<file path="src/rtl/vend_pkg.sv">
// Shared definitions for the vending coin scheduler: coin codes, FSM states
// and the coin validity helper.
package vend_pkg;

    localparam logic [1:0] COIN_NONE = 2'b00;
    localparam logic [1:0] COIN_05   = 2'b01;
    localparam logic [1:0] COIN_10   = 2'b10;

    typedef enum logic [1:0] {
        ST_IDLE,
        ST_ISSUE,
        ST_CHECK,
        ST_DISPENSE
    } state_t;

    // Only 0.5 and 1.0 coins reach the vending FSM; 00 and 11 are swallowed.
    function automatic logic coin_valid(input logic [1:0] code);
        return (code == COIN_05) || (code == COIN_10);
    endfunction

endpackage

</file>
<file path="src/rtl/vend_coin_sched_rr_arbiter.sv">
// Combinational round-robin arbiter: picks the first requester at or after
// ptr_i, wrapping modulo N. Supports N up to 8 (3-bit index).
module rr_arbiter #(
    parameter int N = 4
) (
    input  logic [N-1:0] req_i,
    input  logic [2:0]   ptr_i,
    output logic [2:0]   grant_o,
    output logic         any_req_o
);

    logic [2*N-1:0] req_dbl;
    logic [N-1:0]   req_rot;
    logic [N-1:0]   first_oh;
    logic [3:0]     offset;
    logic [3:0]     idx_sum;

    // Rotate requests so ptr_i sits at bit 0, isolate the lowest set bit,
    // then map the offset back to an absolute slot index.
    always_comb begin
        req_dbl  = {req_i, req_i} >> ptr_i;
        req_rot  = req_dbl[N-1:0];
        first_oh = req_rot & (-req_rot);
        offset   = 4'd0;
        for (int i = 0; i < N; i++) begin
            if (first_oh[i]) begin
                offset = 4'(i);
            end
        end
        idx_sum = offset + {1'b0, ptr_i};
        if (idx_sum >= 4'(N)) begin
            idx_sum = idx_sum - 4'(N);
        end
        grant_o   = idx_sum[2:0];
        any_req_o = |req_i;
    end

endmodule

</file>
<file path="src/rtl/vend_coin_sched.sv">
// Coin scheduler in front of the vending FSM: round-robin shares the FSM's
// coin input among NUM_SLOTS acceptors, one coin in flight at a time, and
// stretches the FSM's sell/change result into DISP_CYCLES-long actuator pulses.
// Optional: define VEND_REJECT_CNT_EN to add an 8-bit saturating count of
// invalid coins (reject_cnt).
module vend_coin_sched #(
    parameter int NUM_SLOTS   = 4,
    parameter int DISP_CYCLES = 8
) (
    input  logic                   clk,
    input  logic                   rst,
    input  logic [NUM_SLOTS-1:0]   slot_req,
    input  logic [2*NUM_SLOTS-1:0] slot_coin,
    output logic [NUM_SLOTS-1:0]   slot_ack,
    output logic [1:0]             coin_o,
    input  logic                   sell_i,
    input  logic                   change_i,
    output logic                   dispense_o,
    output logic                   change_o,
    output logic [2:0]             grant_id,
    output logic                   busy_o
`ifdef VEND_REJECT_CNT_EN
    ,
    output logic [7:0]             reject_cnt
`endif
);

    import vend_pkg::*;

    localparam int CNT_W = $clog2(DISP_CYCLES + 1);

    state_t               state_q, state_d;
    logic [2:0]           rr_ptr_q, rr_ptr_d;
    logic [CNT_W-1:0]     cnt_q, cnt_d;
    logic [1:0]           code_q, code_d;
    logic [2:0]           gnt_q, gnt_d;
    logic                 chg_lat_q, chg_lat_d;
    logic [NUM_SLOTS-1:0] slot_ack_q, slot_ack_d;
    logic                 dispense_q, dispense_d;
    logic                 change_q, change_d;
    logic [2:0]           grant_id_q, grant_id_d;
    logic                 busy_q, busy_d;

    logic [2:0]           arb_grant;
    logic                 arb_any;
    logic [1:0]           arb_code;

    rr_arbiter #(.N(NUM_SLOTS)) u_arb (
        .req_i     (slot_req),
        .ptr_i     (rr_ptr_q),
        .grant_o   (arb_grant),
        .any_req_o (arb_any)
    );

    // Coin code of the slot the arbiter currently picks.
    always_comb begin
        arb_code = COIN_NONE;
        for (int i = 0; i < NUM_SLOTS; i++) begin
            if (arb_grant == 3'(i)) begin
                arb_code = slot_coin[2*i +: 2];
            end
        end
    end

    // Next-state logic; registered outputs are derived from the next state so
    // they line up with the state they describe.
    always_comb begin
        state_d    = state_q;
        rr_ptr_d   = rr_ptr_q;
        cnt_d      = cnt_q;
        code_d     = code_q;
        gnt_d      = gnt_q;
        chg_lat_d  = chg_lat_q;
        grant_id_d = grant_id_q;

        case (state_q)
            ST_IDLE: begin
                if (arb_any) begin
                    gnt_d      = arb_grant;
                    code_d     = arb_code;
                    grant_id_d = arb_grant;
                    state_d    = ST_ISSUE;
                end
            end
            ST_ISSUE: begin
                rr_ptr_d = (gnt_q == 3'(NUM_SLOTS - 1)) ? 3'd0 : gnt_q + 3'd1;
                state_d  = coin_valid(code_q) ? ST_CHECK : ST_IDLE;
            end
            ST_CHECK: begin
                // change_i without sell_i is not a legal FSM response; ignored.
                if (sell_i) begin
                    cnt_d     = CNT_W'(DISP_CYCLES);
                    chg_lat_d = change_i;
                    state_d   = ST_DISPENSE;
                end else begin
                    state_d = ST_IDLE;
                end
            end
            ST_DISPENSE: begin
                if (cnt_q <= CNT_W'(1)) begin
                    cnt_d   = '0;
                    state_d = ST_IDLE;
                end else begin
                    cnt_d = cnt_q - CNT_W'(1);
                end
            end
            default: begin
                state_d = ST_IDLE;
            end
        endcase

        for (int i = 0; i < NUM_SLOTS; i++) begin
            slot_ack_d[i] = (state_d == ST_ISSUE) && (gnt_d == 3'(i));
        end
        dispense_d = (state_d == ST_DISPENSE);
        change_d   = (state_d == ST_DISPENSE) && chg_lat_d;
        busy_d     = (state_d != ST_IDLE);
    end

    // State and output registers with synchronous reset.
    always_ff @(posedge clk) begin
        if (rst) begin
            state_q    <= ST_IDLE;
            rr_ptr_q   <= 3'd0;
            cnt_q      <= '0;
            code_q     <= COIN_NONE;
            gnt_q      <= 3'd0;
            chg_lat_q  <= 1'b0;
            slot_ack_q <= '0;
            dispense_q <= 1'b0;
            change_q   <= 1'b0;
            grant_id_q <= 3'd0;
            busy_q     <= 1'b0;
        end else begin
            state_q    <= state_d;
            rr_ptr_q   <= rr_ptr_d;
            cnt_q      <= cnt_d;
            code_q     <= code_d;
            gnt_q      <= gnt_d;
            chg_lat_q  <= chg_lat_d;
            slot_ack_q <= slot_ack_d;
            dispense_q <= dispense_d;
            change_q   <= change_d;
            grant_id_q <= grant_id_d;
            busy_q     <= busy_d;
        end
    end

    // coin_o is the only decoded output: the coin must appear in the ack cycle.
    assign coin_o     = ((state_q == ST_ISSUE) && coin_valid(code_q)) ? code_q : COIN_NONE;
    assign slot_ack   = slot_ack_q;
    assign dispense_o = dispense_q;
    assign change_o   = change_q;
    assign grant_id   = grant_id_q;
    assign busy_o     = busy_q;

`ifdef VEND_REJECT_CNT_EN
    logic [7:0] rej_q, rej_d;

    // Count invalid coins as they are swallowed, saturating at 255.
    always_comb begin
        rej_d = rej_q;
        if ((state_q == ST_ISSUE) && !coin_valid(code_q) && (rej_q != 8'hFF)) begin
            rej_d = rej_q + 8'd1;
        end
    end

    // Reject counter register.
    always_ff @(posedge clk) begin
        if (rst) begin
            rej_q <= 8'd0;
        end else begin
            rej_q <= rej_d;
        end
    end

    assign reject_cnt = rej_q;
`endif

endmodule

</file>
<file path="config.mk">
export PLATFORM = asap7
export DESIGN_NAME = vend_coin_sched
export DESIGN_NICKNAME = d
export VERILOG_FILES = /design/src/rtl/vend_pkg.sv /design/src/rtl/vend_coin_sched_rr_arbiter.sv /design/src/rtl/vend_coin_sched.sv
export SDC_FILE = /design/constraint.sdc
export NUM_CORES = 1
export LEC_CHECK = 0
export ABC_AREA = 1
export BUFFER_PORTS_ARGS = -buffer_cell BUFx2_ASAP7_75t_R
export CAP_MARGIN = 20
export CORE_ASPECT_RATIO = 1.2
export CORE_UTILIZATION = 35
export CORNER = BC
export CTS_CLUSTER_DIAMETER = 50
export DETAILED_ROUTE_END_ITERATION = 10
export SETUP_SLACK_MARGIN = 20.0
export SLEW_MARGIN = 5
export SYNTH_ARGS = -nofsm -noshare
export SYNTH_HDL_FRONTEND = slang
export SYNTH_SLANG_ARGS = --single-unit
</file>
<file path="constraint.sdc">
# times in ps, capacitances in fF
create_clock -name clk -period 290 [get_ports clk]
set_clock_uncertainty 20 [all_clocks]
set_input_delay 43.5 -clock clk [delete_from_list [all_inputs] [get_ports clk]]
set_output_delay 43.5 -clock clk [all_outputs]
set_load 0.5 [all_outputs]
</file>
### After elaboration in Yosys (flattened, before gate mapping)

Index checks and enable logic that the tools add are counted.

* flip-flop bits (word level): 25
* word-level logic and storage cells: 72

* $add $sub $neg: 5
* magnitude comparators: 2
* eq/ne operators: 15
* shifts and indexed selects: 1
* mux-type cells: 22
* bitwise gates (word level): 1
* reduce and logical (&&, ||, !) cells: 15

Operators with widths (number)
* $mux W2: 11
* $eq A3 B2 Y1 const B: 5
* $mux W3: 4
* $eq A2 B2 Y1 const B: 4
* $mux W4: 2
* $pmux W2 S4: 1
* $pmux W4 S2: 1
* $shr A8 B3 Y4: 1
* $eq A2 B1 Y1 const B: 3
* $eq A3 B1 Y1 const B: 2
* $logic_and A1 B1 Y1: 6
* $logic_not A3 Y1: 2
* $add A2 B3 Y4: 1
* $and A4 B4 Y4: 1
* $ge A4 B3 Y1 const B: 1
* $le A4 B1 Y1 const B: 1
* $neg A4 Y4: 1
* $reduce_and A2 Y1: 2
* $reduce_bool A2 Y1: 2
* $reduce_or A4 Y1: 1
* $sub A4 B1 Y4 const B: 1
* $add A3 B1 Y3 const B: 1
* $mux W1: 3
* $sub A3 B3 Y3 const B: 1
* other kinds (3): 3

### Logic depth before layout (Yosys ltp)

Gate-level depths: netlist of the first run.

* word-level depth: 14
* gate-level depth with buffers: 14
* gate-level depth less buffers: 13

### By module

A second synthesis of the first run with hierarchy kept.

* cell total of the unflattened synthesis: 203
* area, all modules: 24.771 µm²

By module, submodules not included
* vend_coin_sched: times used 1, cells each 144, area each 18.327 µm², seq. area each 7.290 µm²
* rr_arbiter: times used 1, cells each 59, area each 6.444 µm², seq. area each 0.000 µm²

### Worst setup path after synthesis of the first run

Ideal clock, no wire load.

* path type: register to register
* start: reg rr_ptr_q[1]
* end: reg slot_ack_q[2], in the netlist slot_ack[2]
* arrival: 215.8 ps
* data required time: 254.8 ps
* path slack: 38.9 ps
* cell stages (with the launch flop): 14
* path through: DFFHQNx1 BUFx12f INVx11 NAND2x2 OAI21x1 OAI21x1 NAND2x2 NAND2x1 XOR2x2 NOR2x2 NOR2x1 AO21x2 INVx2 NOR2x2

* word-level cells in the longest chain between the ends: 13

Ends and longest elaborated chain
* from (decl): RTL line vend_coin_sched.sv:33 `logic [2:0] rr_ptr_q, rr_ptr_d;`
* from (signal assigned): RTL line vend_coin_sched.sv:136 `rr_ptr_q <= rr_ptr_d;`
* $shr A8 B3 Y4: RTL line vend_coin_sched_rr_arbiter.sv:21 `req_dbl = {req_i, req_i} >> ptr_i;`
* $neg A4 Y4: RTL line vend_coin_sched_rr_arbiter.sv:23 `first_oh = req_rot & (-req_rot);`
* $and A4 B4 Y4: RTL line vend_coin_sched_rr_arbiter.sv:23
* $mux W1: RTL line vend_coin_sched_rr_arbiter.sv:26 `if (first_oh[i]) begin`
* $mux W2 (2 in a row): RTL line vend_coin_sched_rr_arbiter.sv:26
* $add A2 B3 Y4 *: RTL line vend_coin_sched_rr_arbiter.sv:30 `idx_sum = offset + {1'b0, ptr_i};`
* $ge A4 B3 Y1 or $sub A3 B3 Y3 (tied branches): RTL line vend_coin_sched_rr_arbiter.sv:31, vend_coin_sched_rr_arbiter.sv:32
* $mux W3 *: RTL line vend_coin_sched_rr_arbiter.sv:31 `if (idx_sum >= 4'(N)) begin`
* $mux W3 *: RTL line vend_coin_sched.sv:78 `if (arb_any) begin`
* $mux W3 *: RTL line vend_coin_sched.sv:76 `case (state_q)`
* $eq A3 B2 Y1 *: RTL line vend_coin_sched.sv:113 `slot_ack_d[i] = (state_d == ST_ISSUE) && (gnt_d == 3'(i));`
* $logic_and A1 B1 Y1 *: RTL line vend_coin_sched.sv:113
* to (signal assigned): RTL line vend_coin_sched.sv:141 `slot_ack_q <= slot_ack_d;`
* to (decl): RTL line vend_coin_sched.sv:38 `logic [NUM_SLOTS-1:0] slot_ack_q, slot_ack_d;`

Mark *: on every way between the ends. The rest lies on a longest branch, timed or not.
A chain may end at the register's enable or synchronous reset.

### Worst setup path in the final report of the first run

* start: reg rr_ptr_q[0]
* end: reg code_q[0]

* word-level cells in the longest chain between the ends: 14

Ends and longest elaborated chain
* $shr A8 B3 Y4: RTL line vend_coin_sched_rr_arbiter.sv:21
* $neg A4 Y4: RTL line vend_coin_sched_rr_arbiter.sv:23
* $and A4 B4 Y4: RTL line vend_coin_sched_rr_arbiter.sv:23
* $mux W1: RTL line vend_coin_sched_rr_arbiter.sv:26
* $mux W2 (2 in a row): RTL line vend_coin_sched_rr_arbiter.sv:26
* $add A2 B3 Y4 *: RTL line vend_coin_sched_rr_arbiter.sv:30
* $ge A4 B3 Y1 or $sub A3 B3 Y3 (tied branches): RTL line vend_coin_sched_rr_arbiter.sv:31, vend_coin_sched_rr_arbiter.sv:32
* $mux W3 *: RTL line vend_coin_sched_rr_arbiter.sv:31
* $logic_not A3 Y1: RTL line vend_coin_sched.sv:59 `if (arb_grant == 3'(i)) begin`
* $mux W2 (3 in a row): RTL line vend_coin_sched.sv:59
* $mux W2 *: RTL line vend_coin_sched.sv:59
* to (signal assigned): RTL line vend_coin_sched.sv:138 `code_q <= code_d;`
* to (decl): RTL line vend_coin_sched.sv:35 `logic [1:0] code_q, code_d;`

Marked as above.

==> impl_results.html, run 1 <==
<table>
<tr><th>Metric</th><th>Value</th></tr>
<tr><th colspan="2">Outcome</th></tr>
<tr><td>Outcome</td><td>finished clean</td></tr>
<tr><th colspan="2">Critical path</th></tr>
<tr><td>Critical path capture point type</td><td>flip-flop</td></tr>
<tr><td>Category of the worst setup path launch point</td><td>flip-flop</td></tr>
<tr><td>Crit path max fanout</td><td>6</td></tr>
<tr><td>Arrival time at the worst endpoint</td><td>around 270 ps</td></tr>
<tr><td>Endpoint required time on the critical path</td><td>297 ps</td></tr>
<tr><td>Kind of critical path</td><td>reg2reg</td></tr>
<tr><th colspan="2">STA</th></tr>
<tr><td>Worst setup margin</td><td>28.6 ps</td></tr>
<tr><td>Endpoints failing hold</td><td>0</td></tr>
<tr><td>Peak clock frequency supported by timing</td><td>approximately 3.8 GHz</td></tr>
<tr><td>Setup violations, final</td><td>0</td></tr>
<tr><td>Shortest period the worst path allows</td><td>roughly 260 ps</td></tr>
<tr><td>Unrepaired setup endpoints after global routing</td><td>true</td></tr>
<tr><td>Pin slew with the least headroom to its limit</td><td>approximately 60 ps</td></tr>
<tr><td>Max-slew violation count</td><td>0</td></tr>
<tr><td>Fraction of the cycle the final worst path needs</td><td>roughly nine tenths</td></tr>
<tr><td>TNS Setup</td><td>0 ps</td></tr>
<tr><td>Max-Slew Margin vs Limit</td><td>around 82%</td></tr>
<tr><th colspan="2">Synth</th></tr>
<tr><td>Number of standard cells after synthesis</td><td>~200</td></tr>
<tr><td>Cell type with the largest total area after synthesis</td><td>DFFHQNx1</td></tr>
<tr><td>Cell area after synthesis</td><td>approximately 23 µm²</td></tr>
<tr><td>Top cells by area, synth</td><td>DFFHQNx1 29%, NOR2x1 12%, NAND2x1 8.3%</td></tr>
<tr><td>Average footprint of a synthesized cell</td><td>between 0.1 and 0.15 µm²</td></tr>
<tr><td>Synthesized net count</td><td>218</td></tr>
<tr><td>Yosys Warn Count</td><td>1</td></tr>
<tr><td>Distinct cell type count after synthesis</td><td>30</td></tr>
<tr><td>Sequential-to-total area share from yosys stat</td><td>between 20% and 30%</td></tr>
<tr><td>Seq cells post-synth</td><td>23</td></tr>
<tr><td>Fraction of synthesized cell area taken by the top area cell type</td><td>between 20% and 30%</td></tr>
<tr><th colspan="2">Placed design</th></tr>
<tr><td>Sum of net half-perimeters after detailed placement</td><td>between 300 and 400 µm</td></tr>
<tr><td>Quantity of I/O buffers inserted on ports</td><td>26</td></tr>
<tr><td>Global placement routability congestion</td><td>slightly above 0.5</td></tr>
<tr><td>Setup slack after placement</td><td>between 15 and 20 ps</td></tr>
<tr><th colspan="2">Floorplanning</th></tr>
<tr><td>Die area</td><td>around 100 µm²</td></tr>
<tr><td>Initial core utilization</td><td>between 30% and 40%</td></tr>
<tr><td>Width of the chip</td><td>9.42 µm</td></tr>
<tr><td>I/O pin count</td><td>28</td></tr>
<tr><td>Vert. Die Dim</td><td>between 10 and 15 µm</td></tr>
<tr><td>Number of rows in the core area</td><td>32</td></tr>
<tr><td>Core area</td><td>around 63 µm²</td></tr>
<tr><th colspan="2">Clocking</th></tr>
<tr><td>CTS root buffer</td><td>BUFx2</td></tr>
<tr><td>Clock latency reported for the late side of the worst-skew pair</td><td>36 ps</td></tr>
<tr><td>Clock H-tree levels</td><td>1</td></tr>
<tr><td>Worst-case clock buffer depth</td><td>2</td></tr>
<tr><td>Number of sinks driven by the clock tree</td><td>23</td></tr>
<tr><td>Clock tree from TritonCTS</td><td>done</td></tr>
<tr><td>Number of CTS-inserted buffers</td><td>3</td></tr>
<tr><td>Clock edge transition at the registers on the reported setup and hold paths</td><td>roughly 30 ps</td></tr>
<tr><th colspan="2">Global route</th></tr>
<tr><td>M3 routing resource usage after global routing</td><td>9.89%</td></tr>
<tr><td>Total global routing track utilization</td><td>4.73%</td></tr>
<tr><td>Vias in the first global route</td><td>1556</td></tr>
<tr><td>Global routing usage on M4</td><td>less than 1%</td></tr>
<tr><td>Gr busiest metal</td><td>M3</td></tr>
<tr><td>M2 usage in global routing</td><td>approximately a tenth</td></tr>
<tr><td>Global-route wire length before repair</td><td>approximately 650 µm</td></tr>
<tr><td>Total global routing overflow</td><td>0</td></tr>
<tr><td>Largest net degree at the start of global routing</td><td>14</td></tr>
<tr><th colspan="2">Layout</th></tr>
<tr><td>Layout net count</td><td>about 260</td></tr>
<tr><td>Area of combinational cells with multiple inputs</td><td>~14 µm²</td></tr>
<tr><td>Fraction of final layout cells sized beyond drive strength 1</td><td>between 30% and 40%</td></tr>
<tr><td>Fillers</td><td>360</td></tr>
<tr><td>Register Area</td><td>6.72 µm²</td></tr>
<tr><td>P&amp;R area growth vs syn</td><td>20.7%</td></tr>
<tr><td>Number of antenna repair diodes</td><td>0</td></tr>
<tr><th colspan="2">Pwr</th></tr>
<tr><td>Pleak</td><td>approximately 17 nW</td></tr>
<tr><td>Peak VDD IR</td><td>around 0.0043 V</td></tr>
<tr><td>Power density relative to cell area</td><td>25900 nW/µm²</td></tr>
<tr><th colspan="2">Detailed routing</th></tr>
<tr><td>Post-detailed-route count of antenna-violating nets</td><td>0</td></tr>
<tr><td>DRC errors left</td><td>0</td></tr>
<tr><td>Via/cell ratio</td><td>about 5.1</td></tr>
<tr><td>DRT Pass-1 Iters</td><td>2</td></tr>
<tr><td>Via Count</td><td>1551</td></tr>
<tr><td>Post-DR wirelength/cell</td><td>1.23 µm</td></tr>
<tr><td>DRC violation total after the first TritonRoute iteration</td><td>16</td></tr>
<tr><td>Final WL</td><td>~370 µm</td></tr>
<tr><th colspan="2">Worst hold path</th></tr>
<tr><td>Class of the tightest hold or removal check</td><td>in2reg</td></tr>
<tr><th colspan="2">Job</th></tr>
<tr><td>Max-cap violations</td><td>0</td></tr>
</table>
==> path summary, 6_finish.rpt <==
kind              depth (start not counted)     endpoint  slack, ps   startpoint
hold reg to reg                           2  grant_id[1]         27  grant_id[1]
setup / recovery                         12    code_q[0]         29  rr_ptr_q[0]
hold / removal                            3     change_o          9     change_i
setup reg to reg                         12    code_q[0]         29  rr_ptr_q[0]
==> logic make-up after synthesis <==
logic type	synth area share, %
simple gates	33.9
buf+inv	12.3
compound gates	21.2
flops	29.0
xor+xnor	3.47
other cells	0.189
==> stage by stage <==
stage / hold slack (ps) / cell area, µm² / total power, mW / util (%) / instances
2_1_floorplan: 24.3 / 23.1 / 0.584 / - / 202
3_3_place_gp: 26.0 / 26.3 / 0.625 / 41.5 / 288
3_5_place_dp: 26.1 / 26.3 / 0.625 / 41.5 / 288
4_1_cts: 8.74 / 26.9 / 0.696 / 42.4 / 293
5_1_grt: 9.09 / 27.9 / 0.753 / 44.0 / 304
6_report: 9.02 / 27.9 / 0.724 / 44.0 / 304
==> power breakdown <==
part / switching, mW / total [mW] / internal, mW / leakage [nW]
clock: 0.0371 / 0.0746 / 0.0375 / 0.359
combinational: 0.247 / 0.437 / 0.190 / 12.5
sequential: 0.0330 / 0.212 / 0.179 / 3.79
total: 0.317 / 0.724 / 0.407 / 16.6
==> cell type report <==
type / instances / area share [%]
tap: 64 / 6.68
multi-input combinational: 130 / 48.5
inverter: 41 / 7.26
tie: 1 / 0.157
sequential: 23 / 24.1
timing repair buffer: 41 / 11.7
clock buffer: 4 / 1.62
==> critical path, cell delays in order (launching register included) <==
cell      delay [ps]
DFFHQNx1          52
BUFx6f            21
NAND2x1           14
INVx1              9
OAI21x1           11
NAND2x1           11
OAI21x1           17
NAND2x1            9
XOR2x2            37
OAI21x1           17
NOR2x1            11
NOR2x1            11
AOI21x1            9
==> timing repair <==
item	in CTS	in global routing
cloned	0	1
pin swaps	0	3
endpoints found under the setup margin	2	6
setup buffers	0	10
gates resized for setup	1	3
hold buffers	1	0
hold endpoints to repair	1	0
==> synth_stat cells <==
cell type and instances:
TIELOx1 1, NOR2x1 32, OA21x2 4, DFFHQNx1 23, NAND3x1 3, XOR2x2 4, AOI21x1 11, NOR3x1 2
BUFx12f 1, AND2x4 2, OAI21x1 13, AND3x1 6, NAND2x1 22, AO22x1 1, INVx2 4, AO21x1 11
INVx1 35, AND2x2 6, INVx3 1, OA211x2 3, BUFx2 4, XNOR2x2 1, AND4x1 1, NOR2x2 4
AO21x2 1, BUFx6f 1, NAND2x2 2, BUFx4f 1, INVx11 1, AOI22x1 1
==> cell usage in the layout, fill, tap and decap left out, types with 3 or more instances in the layout <==
master and instances:
OAI21x1 13, INVx1 35, NOR2x1 32, NAND3x1 3, BUFx2 31, AO21x1 11, OA211x2 3, INVx2 4
NAND2x1 22, NOR2x2 4, AND2x2 6, OA21x2 4, DFFHQNx1 22, BUFx3 11, XOR2x2 4, AOI21x1 11
AND3x1 6
==> layer usage <==
metal | wire length (µm) | vias to the layer above
M3 | 192 | 43
M5 | 18 | 0
M2 | 150 | 790
M7 | 0 | -
M6 | 0 | 0
M4 | 12 | 24
M1 | - | 694
==> registers in the layout (all words and copies together), names as in the netlist <==
| register | flops |
|---|---|
| gnt_q | 3 |
| change_o | 1 |
| rr_ptr_q | 3 |
| cnt_q | 4 |
| busy_o | 1 |
| state_q | 2 |
| code_q | 2 |
| grant_id | 1 |
| dispense_o | 1 |
| slot_ack | 4 |
| chg_lat_q | 1 |
No activity file was read; power rests on OpenSTA's default activity.
==> run 2: changes to the inputs <==
--- a/config.mk
+++ b/config.mk
@@ -9,10 +9,11 @@
 export BUFFER_PORTS_ARGS = -buffer_cell BUFx2_ASAP7_75t_R
 export CAP_MARGIN = 20
 export CORE_ASPECT_RATIO = 1.2
-export CORE_UTILIZATION = 35
+export CORE_UTILIZATION = 57
 export CORNER = BC
 export CTS_CLUSTER_DIAMETER = 50
 export DETAILED_ROUTE_END_ITERATION = 10
+export PLACE_DENSITY = 0.81
 export SETUP_SLACK_MARGIN = 20.0
 export SLEW_MARGIN = 5
 export SYNTH_ARGS = -nofsm -noshare
==> run 2 against run 1 <==
Critical path depth is the same. Non-clock buffer count fell by 10. Die area shrank 32%. Core utilization grew 25 points. First-iteration DRC count is 81% higher. Sequential cell count is the same. Highest routed layer unchanged. Sequential share of layout area increased by 0.89 points.
==> impl_results.html, run 2 (synthesis results as in run 1) <==
<table>
<tr><th>Metric</th><th>Value</th></tr>
<tr><th colspan="2">Layout</th></tr>
<tr><td>Most common cell after layout, fill and taps aside</td><td>INVx1 (unchanged)</td></tr>
<tr><td>Fin util</td><td>68.9% (was 44.0%)</td></tr>
<tr><td>Fillers</td><td>221 (was 360)</td></tr>
<tr><td>Number of antenna repair diodes</td><td>0 (unchanged)</td></tr>
<tr><td>Most frequent cells in the layout</td><td>35 x INVx1, 32 x NOR2x1, 30 x BUFx2, 23 x DFFHQNx1, 22 x NAND2x1 (was 35 x INVx1, 32 x NOR2x1, 31 x BUFx2, 22 x NAND2x1, 22 x DFFHQNx1)</td></tr>
<tr><td>Register Area</td><td>6.71 µm² (was 6.72 µm²)</td></tr>
<tr><td>Area of combinational cells with multiple inputs</td><td>13.5 µm² (unchanged)</td></tr>
<tr><td>Final std cell area, no fill</td><td>26.9 µm² (was 27.9 µm²)</td></tr>
<tr><td>P&amp;R area growth vs syn</td><td>16.1% (was 20.7%)</td></tr>
<tr><td>Fraction of final layout cells sized beyond drive strength 1</td><td>29.6% (was 32.9%)</td></tr>
<tr><td>Layout net count</td><td>247 (was 257)</td></tr>
<tr><th colspan="2">Detailed routing</th></tr>
<tr><td>Post-detailed-route count of antenna-violating nets</td><td>0 (unchanged)</td></tr>
<tr><td>DRC errors left</td><td>0 (unchanged)</td></tr>
<tr><td>DRT Pass-1 Iters</td><td>2 (unchanged)</td></tr>
<tr><td>Post-DR wirelength/cell</td><td>1.23 µm (about the same)</td></tr>
<tr><td>Via Count</td><td>1519 (was 1551)</td></tr>
<tr><td>Via/cell ratio</td><td>5.43 (was 5.10)</td></tr>
<tr><td>Final WL</td><td>344 µm (was 374 µm)</td></tr>
<tr><td>DRC violation total after the first TritonRoute iteration</td><td>29 (was 16)</td></tr>
<tr><th colspan="2">Critical path</th></tr>
<tr><td>Largest stage delay, worst path</td><td>50 ps (was 52 ps)</td></tr>
<tr><td>Category of the worst setup path launch point</td><td>flip-flop (unchanged)</td></tr>
<tr><td>Kind of critical path</td><td>reg2reg (unchanged)</td></tr>
<tr><td>Worst-path cell with the longest stage delay</td><td>DFFHQNx1 (unchanged)</td></tr>
<tr><td>Cell-by-cell listing of the critical path</td><td>INVx3, NAND2x1, NOR2x1, OAI21x1, NAND2x2, NAND2x1, XOR2x2, NOR2x2, NOR2x1, AO21x2, INVx2, NOR2x2 (was BUFx6f, NAND2x1, INVx1, OAI21x1, NAND2x1, OAI21x1, NAND2x1, XOR2x2, OAI21x1, NOR2x1, NOR2x1, AOI21x1)</td></tr>
<tr><td>Crit path max fanout</td><td>9 (was 6)</td></tr>
<tr><td>Critical path launch point</td><td>rr_ptr_q[0] (unchanged)</td></tr>
<tr><td>Critical path capture point type</td><td>flip-flop (unchanged)</td></tr>
<tr><td>Endpoint required time on the critical path</td><td>301 ps (was 297 ps)</td></tr>
<tr><td>Largest delay contributor family on the critical path</td><td>simple AND/OR/NAND/NOR gates (unchanged)</td></tr>
<tr><td>Number of buffer and inverter stages on the critical path</td><td>2 (unchanged)</td></tr>
<tr><td>Arrival time at the worst endpoint</td><td>270 ps (was 269 ps)</td></tr>
<tr><td>Beginning of the worst register-to-register path</td><td>rr_ptr_q[0] (unchanged)</td></tr>
<tr><th colspan="2">Placed design</th></tr>
<tr><td>Quantity of I/O buffers inserted on ports</td><td>26 (unchanged)</td></tr>
<tr><td>Global placement routability congestion</td><td>0.492 (was 0.507)</td></tr>
<tr><td>Cell Area, Placed</td><td>26.0 µm² (was 26.3 µm²)</td></tr>
<tr><td>Sum of net half-perimeters after detailed placement</td><td>302 µm (was 311 µm)</td></tr>
<tr><td>Setup slack after placement</td><td>23.7 ps (was 19.7 ps)</td></tr>
<tr><th colspan="2">Floorplanning</th></tr>
<tr><td>Core area</td><td>39.0 µm² (was 63.5 µm²)</td></tr>
<tr><td>I/O pin count</td><td>28 (unchanged)</td></tr>
<tr><td>Vert. Die Dim</td><td>8.98 µm (was 10.9 µm)</td></tr>
<tr><td>Width of the chip</td><td>7.82 µm (was 9.42 µm)</td></tr>
<tr><td>Number of rows in the core area</td><td>25 (was 32)</td></tr>
<tr><td>Initial core utilization</td><td>59.3% (was 36.5%)</td></tr>
<tr><td>Die area</td><td>70.2 µm² (was 103 µm²)</td></tr>
<tr><th colspan="2">Clocking</th></tr>
<tr><td>Clock tree from TritonCTS</td><td>done (unchanged)</td></tr>
<tr><td>Worst-case clock buffer depth</td><td>2 (unchanged)</td></tr>
<tr><td>CTS root buffer</td><td>BUFx2 (unchanged)</td></tr>
<tr><td>Clock H-tree levels</td><td>1 (unchanged)</td></tr>
<tr><td>Number of sinks driven by the clock tree</td><td>23 (unchanged)</td></tr>
<tr><td>Clock latency reported for the late side of the worst-skew pair</td><td>37 ps (was 36 ps)</td></tr>
<tr><td>Clock edge transition at the registers on the reported setup and hold paths</td><td>32 ps (was 30 ps)</td></tr>
<tr><td>Number of CTS-inserted buffers</td><td>3 (unchanged)</td></tr>
<tr><th colspan="2">Pwr</th></tr>
<tr><td>Power density relative to cell area</td><td>27000 nW/µm² (was 25900 nW/µm²)</td></tr>
<tr><td>Pleak</td><td>16.1 nW (was 16.6 nW)</td></tr>
<tr><td>Peak VDD IR</td><td>0.0104 V (was 0.00434 V)</td></tr>
<tr><th colspan="2">Global route</th></tr>
<tr><td>Global-route wire length before repair</td><td>596 µm (was 645 µm)</td></tr>
<tr><td>Largest net degree at the start of global routing</td><td>15 (was 14)</td></tr>
<tr><td>Vias in the first global route</td><td>1548 (was 1556)</td></tr>
<tr><td>Total global routing track utilization</td><td>6.62% (was 4.73%)</td></tr>
<tr><td>Total global routing overflow</td><td>0 (unchanged)</td></tr>
<tr><th colspan="2">STA</th></tr>
<tr><td>Shortest period the worst path allows</td><td>259 ps (was 261 ps)</td></tr>
<tr><td>Fraction of the cycle the final worst path needs</td><td>89.5% (was 90.1%)</td></tr>
<tr><td>Setup violations, final</td><td>0 (unchanged)</td></tr>
<tr><td>Worst setup margin</td><td>30.6 ps (was 28.6 ps)</td></tr>
<tr><td>Max-slew violation count</td><td>0 (unchanged)</td></tr>
<tr><td>TNS Setup</td><td>0 ps (unchanged)</td></tr>
<tr><td>Unrepaired setup endpoints after global routing</td><td>false (was true)</td></tr>
<tr><td>Endpoints failing hold</td><td>0 (unchanged)</td></tr>
<tr><td>Peak clock frequency supported by timing</td><td>3.85 GHz (was 3.83 GHz)</td></tr>
<tr><td>Pin slew with the least headroom to its limit</td><td>56.2 ps (was 58.5 ps)</td></tr>
<tr><td>Max-Slew Margin vs Limit</td><td>82.4% (was 81.7%)</td></tr>
<tr><th colspan="2">Job</th></tr>
<tr><td>Max-cap violations</td><td>0 (unchanged)</td></tr>
<tr><th colspan="2">Worst hold path</th></tr>
<tr><td>Class of the tightest hold or removal check</td><td>in2reg (unchanged)</td></tr>
<tr><td>Source of the worst hold timing path</td><td>change_i (unchanged)</td></tr>
<tr><th colspan="2">Outcome</th></tr>
<tr><td>Outcome</td><td>finished clean (unchanged)</td></tr>
</table>
==> run 2: cell count changes in the layout (fill, tap and decap cells not counted) <==
cell,before,now
BUFx4f,1,0
DFFHQNx1,22,23
BUFx3,11,2
BUFx12,1,0
BUFx2,31,30
BUFx24,0,1
BUFx6f,1,2
DFFHQNx2,1,0
==> run 2: area by class of cell <==
cell class              count  share of cell area (%)
inverters                  41                    7.54
well taps                  50                    5.43
multi-input cells         130                    50.4
tie cells                   1                   0.163
clock buffers               4                    2.44
flip-flops and latches     23                    25.0
repair buffers             31                    9.06
==> run 2: worst paths after layout <==
path	endpoint	slack [ps]	depth (start not counted)
min	change_o	9	3
max reg2reg	slot_ack[2]	31	12
min reg2reg	grant_id[1]	29	2
max	slot_ack[2]	31	12
==> run 2: timing repair <==
action,4_1_cts,5_1_grt
hold endpoints to repair,1,0
setup buffers,0,1
resized for setup,0,2
endpoints found under the setup margin,0,4
hold buffers,1,0
==> run 2: worst register-to-register path, delay by kind of cell (launching register included) <==
kind / cells / stage delay (ps)
compound gates: 2 / 44
xor+xnor: 1 / 33
buf+inv: 2 / 27
flops: 1 / 50
simple gates: 7 / 80
==> run 2: through the flow <==
step | hold slack (ps) | total power [mW] | cells
floorplan | 24.3 | 0.584 | 202
global placement | 26.4 | 0.622 | 274
detailed placement | 27.5 | 0.625 | 274
CTS | 8.94 | 0.721 | 279
global route | 8.77 | 0.750 | 280
finish | 8.87 | 0.725 | 280
==> run 2: layer usage <==
metal / wire (µm) / global-route usage (%) / share of wire (%) / vias up
M1: - / - / - / 674
M2: 122 / 12.0 / 35 / 784
M3: 192 / 16.0 / 56 / 39
M4: 14 / 1.65 / 4.1 / 22
M5: 14 / 1.79 / 4.1 / 0
M6: 0 / 0 / 0 / 0
M7: 0 / 0 / 0 / -
==> run 2: where the power goes <==
group	switching (mW)	internal (mW)	total, mW
registers	0.0278	0.179	0.207
clock network	0.0385	0.0601	0.0985
logic	0.247	0.173	0.420
==> run 3: changes to the inputs <==
--- a/config.mk
+++ b/config.mk
@@ -9,11 +9,11 @@
 export BUFFER_PORTS_ARGS = -buffer_cell BUFx2_ASAP7_75t_R
 export CAP_MARGIN = 20
 export CORE_ASPECT_RATIO = 1.2
-export CORE_UTILIZATION = 57
+export CORE_UTILIZATION = 61
 export CORNER = BC
 export CTS_CLUSTER_DIAMETER = 50
 export DETAILED_ROUTE_END_ITERATION = 10
-export PLACE_DENSITY = 0.81
+export PLACE_DENSITY = 0.86
 export SETUP_SLACK_MARGIN = 20.0
 export SLEW_MARGIN = 5
 export SYNTH_ARGS = -nofsm -noshare
==> constraint.sdc (replaced) <==
# times in ps, capacitances in fF
create_clock -name clk -period 310 [get_ports clk]
set_clock_uncertainty 20 [all_clocks]
set_input_delay 46.5 -clock clk [delete_from_list [all_inputs] [get_ports clk]]
set_output_delay 46.5 -clock clk [all_outputs]
set_load 0.5 [all_outputs]
==> run 3 against run 2 <==
Sequential share of layout area up 0.40 points. Global-route usage is 0.19 points higher. Cell area decreased by 1.6%. Cell count is 1.8% lower. Non-clock buffer count is 3 lower. Wire length up 1.5%. Count of clock-buffer cells in the layout did not move. First-iteration DRC count up 14%. Fmax is 3.5% lower. Critical path depth unchanged. Largest cell class unchanged. Largest power group unchanged.
==> impl_results.html, run 3 (synthesis results as in run 1) <==
<table>
<tr><th>Metric</th><th>Value</th></tr>
<tr><th colspan="2">Pwr</th></tr>
<tr><td>Pleak</td><td>15.7 nW (was 16.1 nW)</td></tr>
<tr><td>Power density relative to cell area</td><td>25200 nW/µm² (was 27000 nW/µm²)</td></tr>
<tr><td>Peak VDD IR</td><td>0.00893 V (was 0.0104 V)</td></tr>
<tr><th colspan="2">Outcome</th></tr>
<tr><td>Outcome</td><td>finished clean (unchanged)</td></tr>
<tr><th colspan="2">Clocking</th></tr>
<tr><td>Number of CTS-inserted buffers</td><td>3 (unchanged)</td></tr>
<tr><td>CTS root buffer</td><td>BUFx2 (unchanged)</td></tr>
<tr><td>Clock latency reported for the late side of the worst-skew pair</td><td>36 ps (was 37 ps)</td></tr>
<tr><td>Worst-case clock buffer depth</td><td>2 (unchanged)</td></tr>
<tr><td>Number of sinks driven by the clock tree</td><td>23 (unchanged)</td></tr>
<tr><td>Clock H-tree levels</td><td>1 (unchanged)</td></tr>
<tr><td>Clock edge transition at the registers on the reported setup and hold paths</td><td>30 ps (was 32 ps)</td></tr>
<tr><td>Number of gates resized after cts</td><td>0 (unchanged)</td></tr>
<tr><td>Post-CTS setup buffer count</td><td>0 (unchanged)</td></tr>
<tr><td>Clock tree from TritonCTS</td><td>done (unchanged)</td></tr>
<tr><td>Total of hold buffers inserted after clock tree synthesis</td><td>0 (was 1)</td></tr>
<tr><th colspan="2">Placed design</th></tr>
<tr><td>Setup slack after placement</td><td>39.5 ps (was 23.7 ps)</td></tr>
<tr><td>Sum of net half-perimeters after detailed placement</td><td>299 µm (was 302 µm)</td></tr>
<tr><td>Global placement routability congestion</td><td>0.497 (was 0.492)</td></tr>
<tr><td>Quantity of I/O buffers inserted on ports</td><td>26 (unchanged)</td></tr>
<tr><th colspan="2">Layout</th></tr>
<tr><td>Area of combinational cells with multiple inputs</td><td>13.5 µm² (unchanged)</td></tr>
<tr><td>Fillers</td><td>212 (was 221)</td></tr>
<tr><td>Register Area</td><td>6.71 µm² (unchanged)</td></tr>
<tr><td>Fin util</td><td>73.4% (was 68.9%)</td></tr>
<tr><td>Most common cell after layout, fill and taps aside</td><td>INVx1 (unchanged)</td></tr>
<tr><td>Number of antenna repair diodes</td><td>0 (unchanged)</td></tr>
<tr><td>Layout net count</td><td>244 (was 247)</td></tr>
<tr><td>P&amp;R area growth vs syn</td><td>14.3% (was 16.1%)</td></tr>
<tr><td>Most frequent cells in the layout</td><td>35 x INVx1, 32 x NOR2x1, 29 x BUFx2, 23 x DFFHQNx1, 22 x NAND2x1 (was 35 x INVx1, 32 x NOR2x1, 30 x BUFx2, 23 x DFFHQNx1, 22 x NAND2x1)</td></tr>
<tr><td>Fraction of final layout cells sized beyond drive strength 1</td><td>28.6% (was 29.6%)</td></tr>
<tr><th colspan="2">Floorplanning</th></tr>
<tr><td>I/O pin count</td><td>28 (unchanged)</td></tr>
<tr><td>Initial core utilization</td><td>64.2% (was 59.3%)</td></tr>
<tr><td>Number of rows in the core area</td><td>24 (was 25)</td></tr>
<tr><td>Width of the chip</td><td>7.62 µm (was 7.82 µm)</td></tr>
<tr><td>Core area</td><td>36.0 µm² (was 39.0 µm²)</td></tr>
<tr><td>Vert. Die Dim</td><td>8.75 µm (was 8.98 µm)</td></tr>
<tr><td>Die area</td><td>66.7 µm² (was 70.2 µm²)</td></tr>
<tr><th colspan="2">STA</th></tr>
<tr><td>Endpoints failing hold</td><td>0 (unchanged)</td></tr>
<tr><td>Fraction of the cycle the final worst path needs</td><td>86.7% (was 89.5%)</td></tr>
<tr><td>Shortest period the worst path allows</td><td>269 ps (was 259 ps)</td></tr>
<tr><td>Setup violations, final</td><td>0 (unchanged)</td></tr>
<tr><td>Max-Slew Margin vs Limit</td><td>78.8% (was 82.4%)</td></tr>
<tr><td>Peak clock frequency supported by timing</td><td>3.72 GHz (was 3.85 GHz)</td></tr>
<tr><td>Max-slew violation count</td><td>0 (unchanged)</td></tr>
<tr><td>Unrepaired setup endpoints after global routing</td><td>false (unchanged)</td></tr>
<tr><td>TNS Setup</td><td>0 ps (unchanged)</td></tr>
<tr><td>Pin slew with the least headroom to its limit</td><td>67.8 ps (was 56.2 ps)</td></tr>
<tr><td>Worst Hold Slack</td><td>1.12 ps (was 8.87 ps)</td></tr>
<tr><td>Worst setup margin</td><td>41.1 ps (was 30.6 ps)</td></tr>
<tr><th colspan="2">Detailed routing</th></tr>
<tr><td>Via Count</td><td>1533 (was 1519)</td></tr>
<tr><td>Routed M2 length</td><td>122 µm (unchanged)</td></tr>
<tr><td>Detail Route M3 WL</td><td>196 µm (was 192 µm)</td></tr>
<tr><td>DRC errors left</td><td>0 (unchanged)</td></tr>
<tr><td>Post-DR wirelength/cell</td><td>1.27 µm (was 1.23 µm)</td></tr>
<tr><td>Post-detailed-route count of antenna-violating nets</td><td>0 (unchanged)</td></tr>
<tr><td>DRT Pass-1 Iters</td><td>2 (unchanged)</td></tr>
<tr><td>Via/cell ratio</td><td>5.57 (was 5.43)</td></tr>
<tr><td>DRC violation total after the first TritonRoute iteration</td><td>33 (was 29)</td></tr>
<tr><td>Final WL</td><td>349 µm (was 344 µm)</td></tr>
<tr><td>M4 layer wire length in the routed design</td><td>15 µm (was 14 µm)</td></tr>
<tr><th colspan="2">Critical path</th></tr>
<tr><td>Worst-path cell with the longest stage delay</td><td>DFFHQNx1 (unchanged)</td></tr>
<tr><td>Cell-by-cell listing of the critical path</td><td>INVx11, NAND2x2, OAI21x1, OAI21x1, NAND2x2, NAND2x1, XOR2x2, NOR2x2, NOR2x1, AO21x2, INVx2, NOR2x2 (was INVx3, NAND2x1, NOR2x1, OAI21x1, NAND2x2, NAND2x1, XOR2x2, NOR2x2, NOR2x1, AO21x2, INVx2, NOR2x2)</td></tr>
<tr><td>Arrival time at the worst endpoint</td><td>277 ps (was 270 ps)</td></tr>
<tr><td>Crit path max fanout</td><td>8 (was 9)</td></tr>
<tr><td>Kind of critical path</td><td>reg2reg (unchanged)</td></tr>
<tr><td>Endpoint required time on the critical path</td><td>318 ps (was 301 ps)</td></tr>
<tr><td>Critical path capture point type</td><td>flip-flop (unchanged)</td></tr>
<tr><td>Category of the worst setup path launch point</td><td>flip-flop (unchanged)</td></tr>
<tr><td>Largest stage delay, worst path</td><td>67 ps (was 50 ps)</td></tr>
<tr><th colspan="2">Global route</th></tr>
<tr><td>Largest net degree at the start of global routing</td><td>15 (unchanged)</td></tr>
<tr><td>Vias in the first global route</td><td>1483 (was 1548)</td></tr>
<tr><td>Total global routing track utilization</td><td>6.80% (was 6.62%)</td></tr>
<tr><td>Global-route wire length before repair</td><td>605 µm (was 596 µm)</td></tr>
<tr><td>Total global routing overflow</td><td>0 (unchanged)</td></tr>
<tr><th colspan="2">Job</th></tr>
<tr><td>Max-cap violations</td><td>0 (unchanged)</td></tr>
<tr><th colspan="2">Worst hold path</th></tr>
<tr><td>Class of the tightest hold or removal check</td><td>in2reg (unchanged)</td></tr>
</table>
[run 3: cell type report]
class                      count  area share [%]
clock buffer                   4            2.48
inverter                      41            7.66
multi-input combinational    130            51.2
sequential                    23            25.4
tap                           48            5.29
tie                            1           0.165
timing repair buffer          28            7.83
[run 3: per-layer routing]
| metal | vias to the layer above | part of all wire [%] | global-route usage [%] |
|---|---|---|---|
| M3 | 51 | 56 | 15.6 |
| M4 | 25 | 4.3 | 1.79 |
| M6 | 0 | 0 | 0 |
| M2 | 789 | 35 | 13.0 |
| M7 | - | 0 | 0 |
| M5 | 0 | 4.6 | 2.04 |
| M1 | 668 | - | - |
[run 3: critical path: cells and delay by family (launching register included)]
kind	cells	cell delay (ps)
xor gates and xnor gates	1	33
buffers and inverters	2	22
DFF	1	67
and+or+nand+nor	6	63
AOI/OAI and AO/OA	3	52
[run 3: final timing paths]
path               start          end  slack, ps  cells past startpoint
max          rr_ptr_q[1]  slot_ack[2]         41                     12
min                  rst     cnt_q[3]          1                      2
max reg2reg  rr_ptr_q[1]  slot_ack[2]         41                     12
min reg2reg  grant_id[1]  grant_id[1]         28                      2
[run 3: through the flow]
stage,std cells,cell area [µm²],power (mW)
after floorplan,202,23.1,0.546
after global placement,271,25.8,0.576
after detailed placement,271,25.8,0.580
after CTS,275,26.4,0.669
after global routing,275,26.4,0.690
final,275,26.4,0.666
[run 3: report_power, final]
part	internal (mW)	leakage (nW)	switching, mW
logic	0.151	11.4	0.224
clock network	0.0562	0.587	0.0365
registers	0.167	3.75	0.0306
total	0.375	15.7	0.291
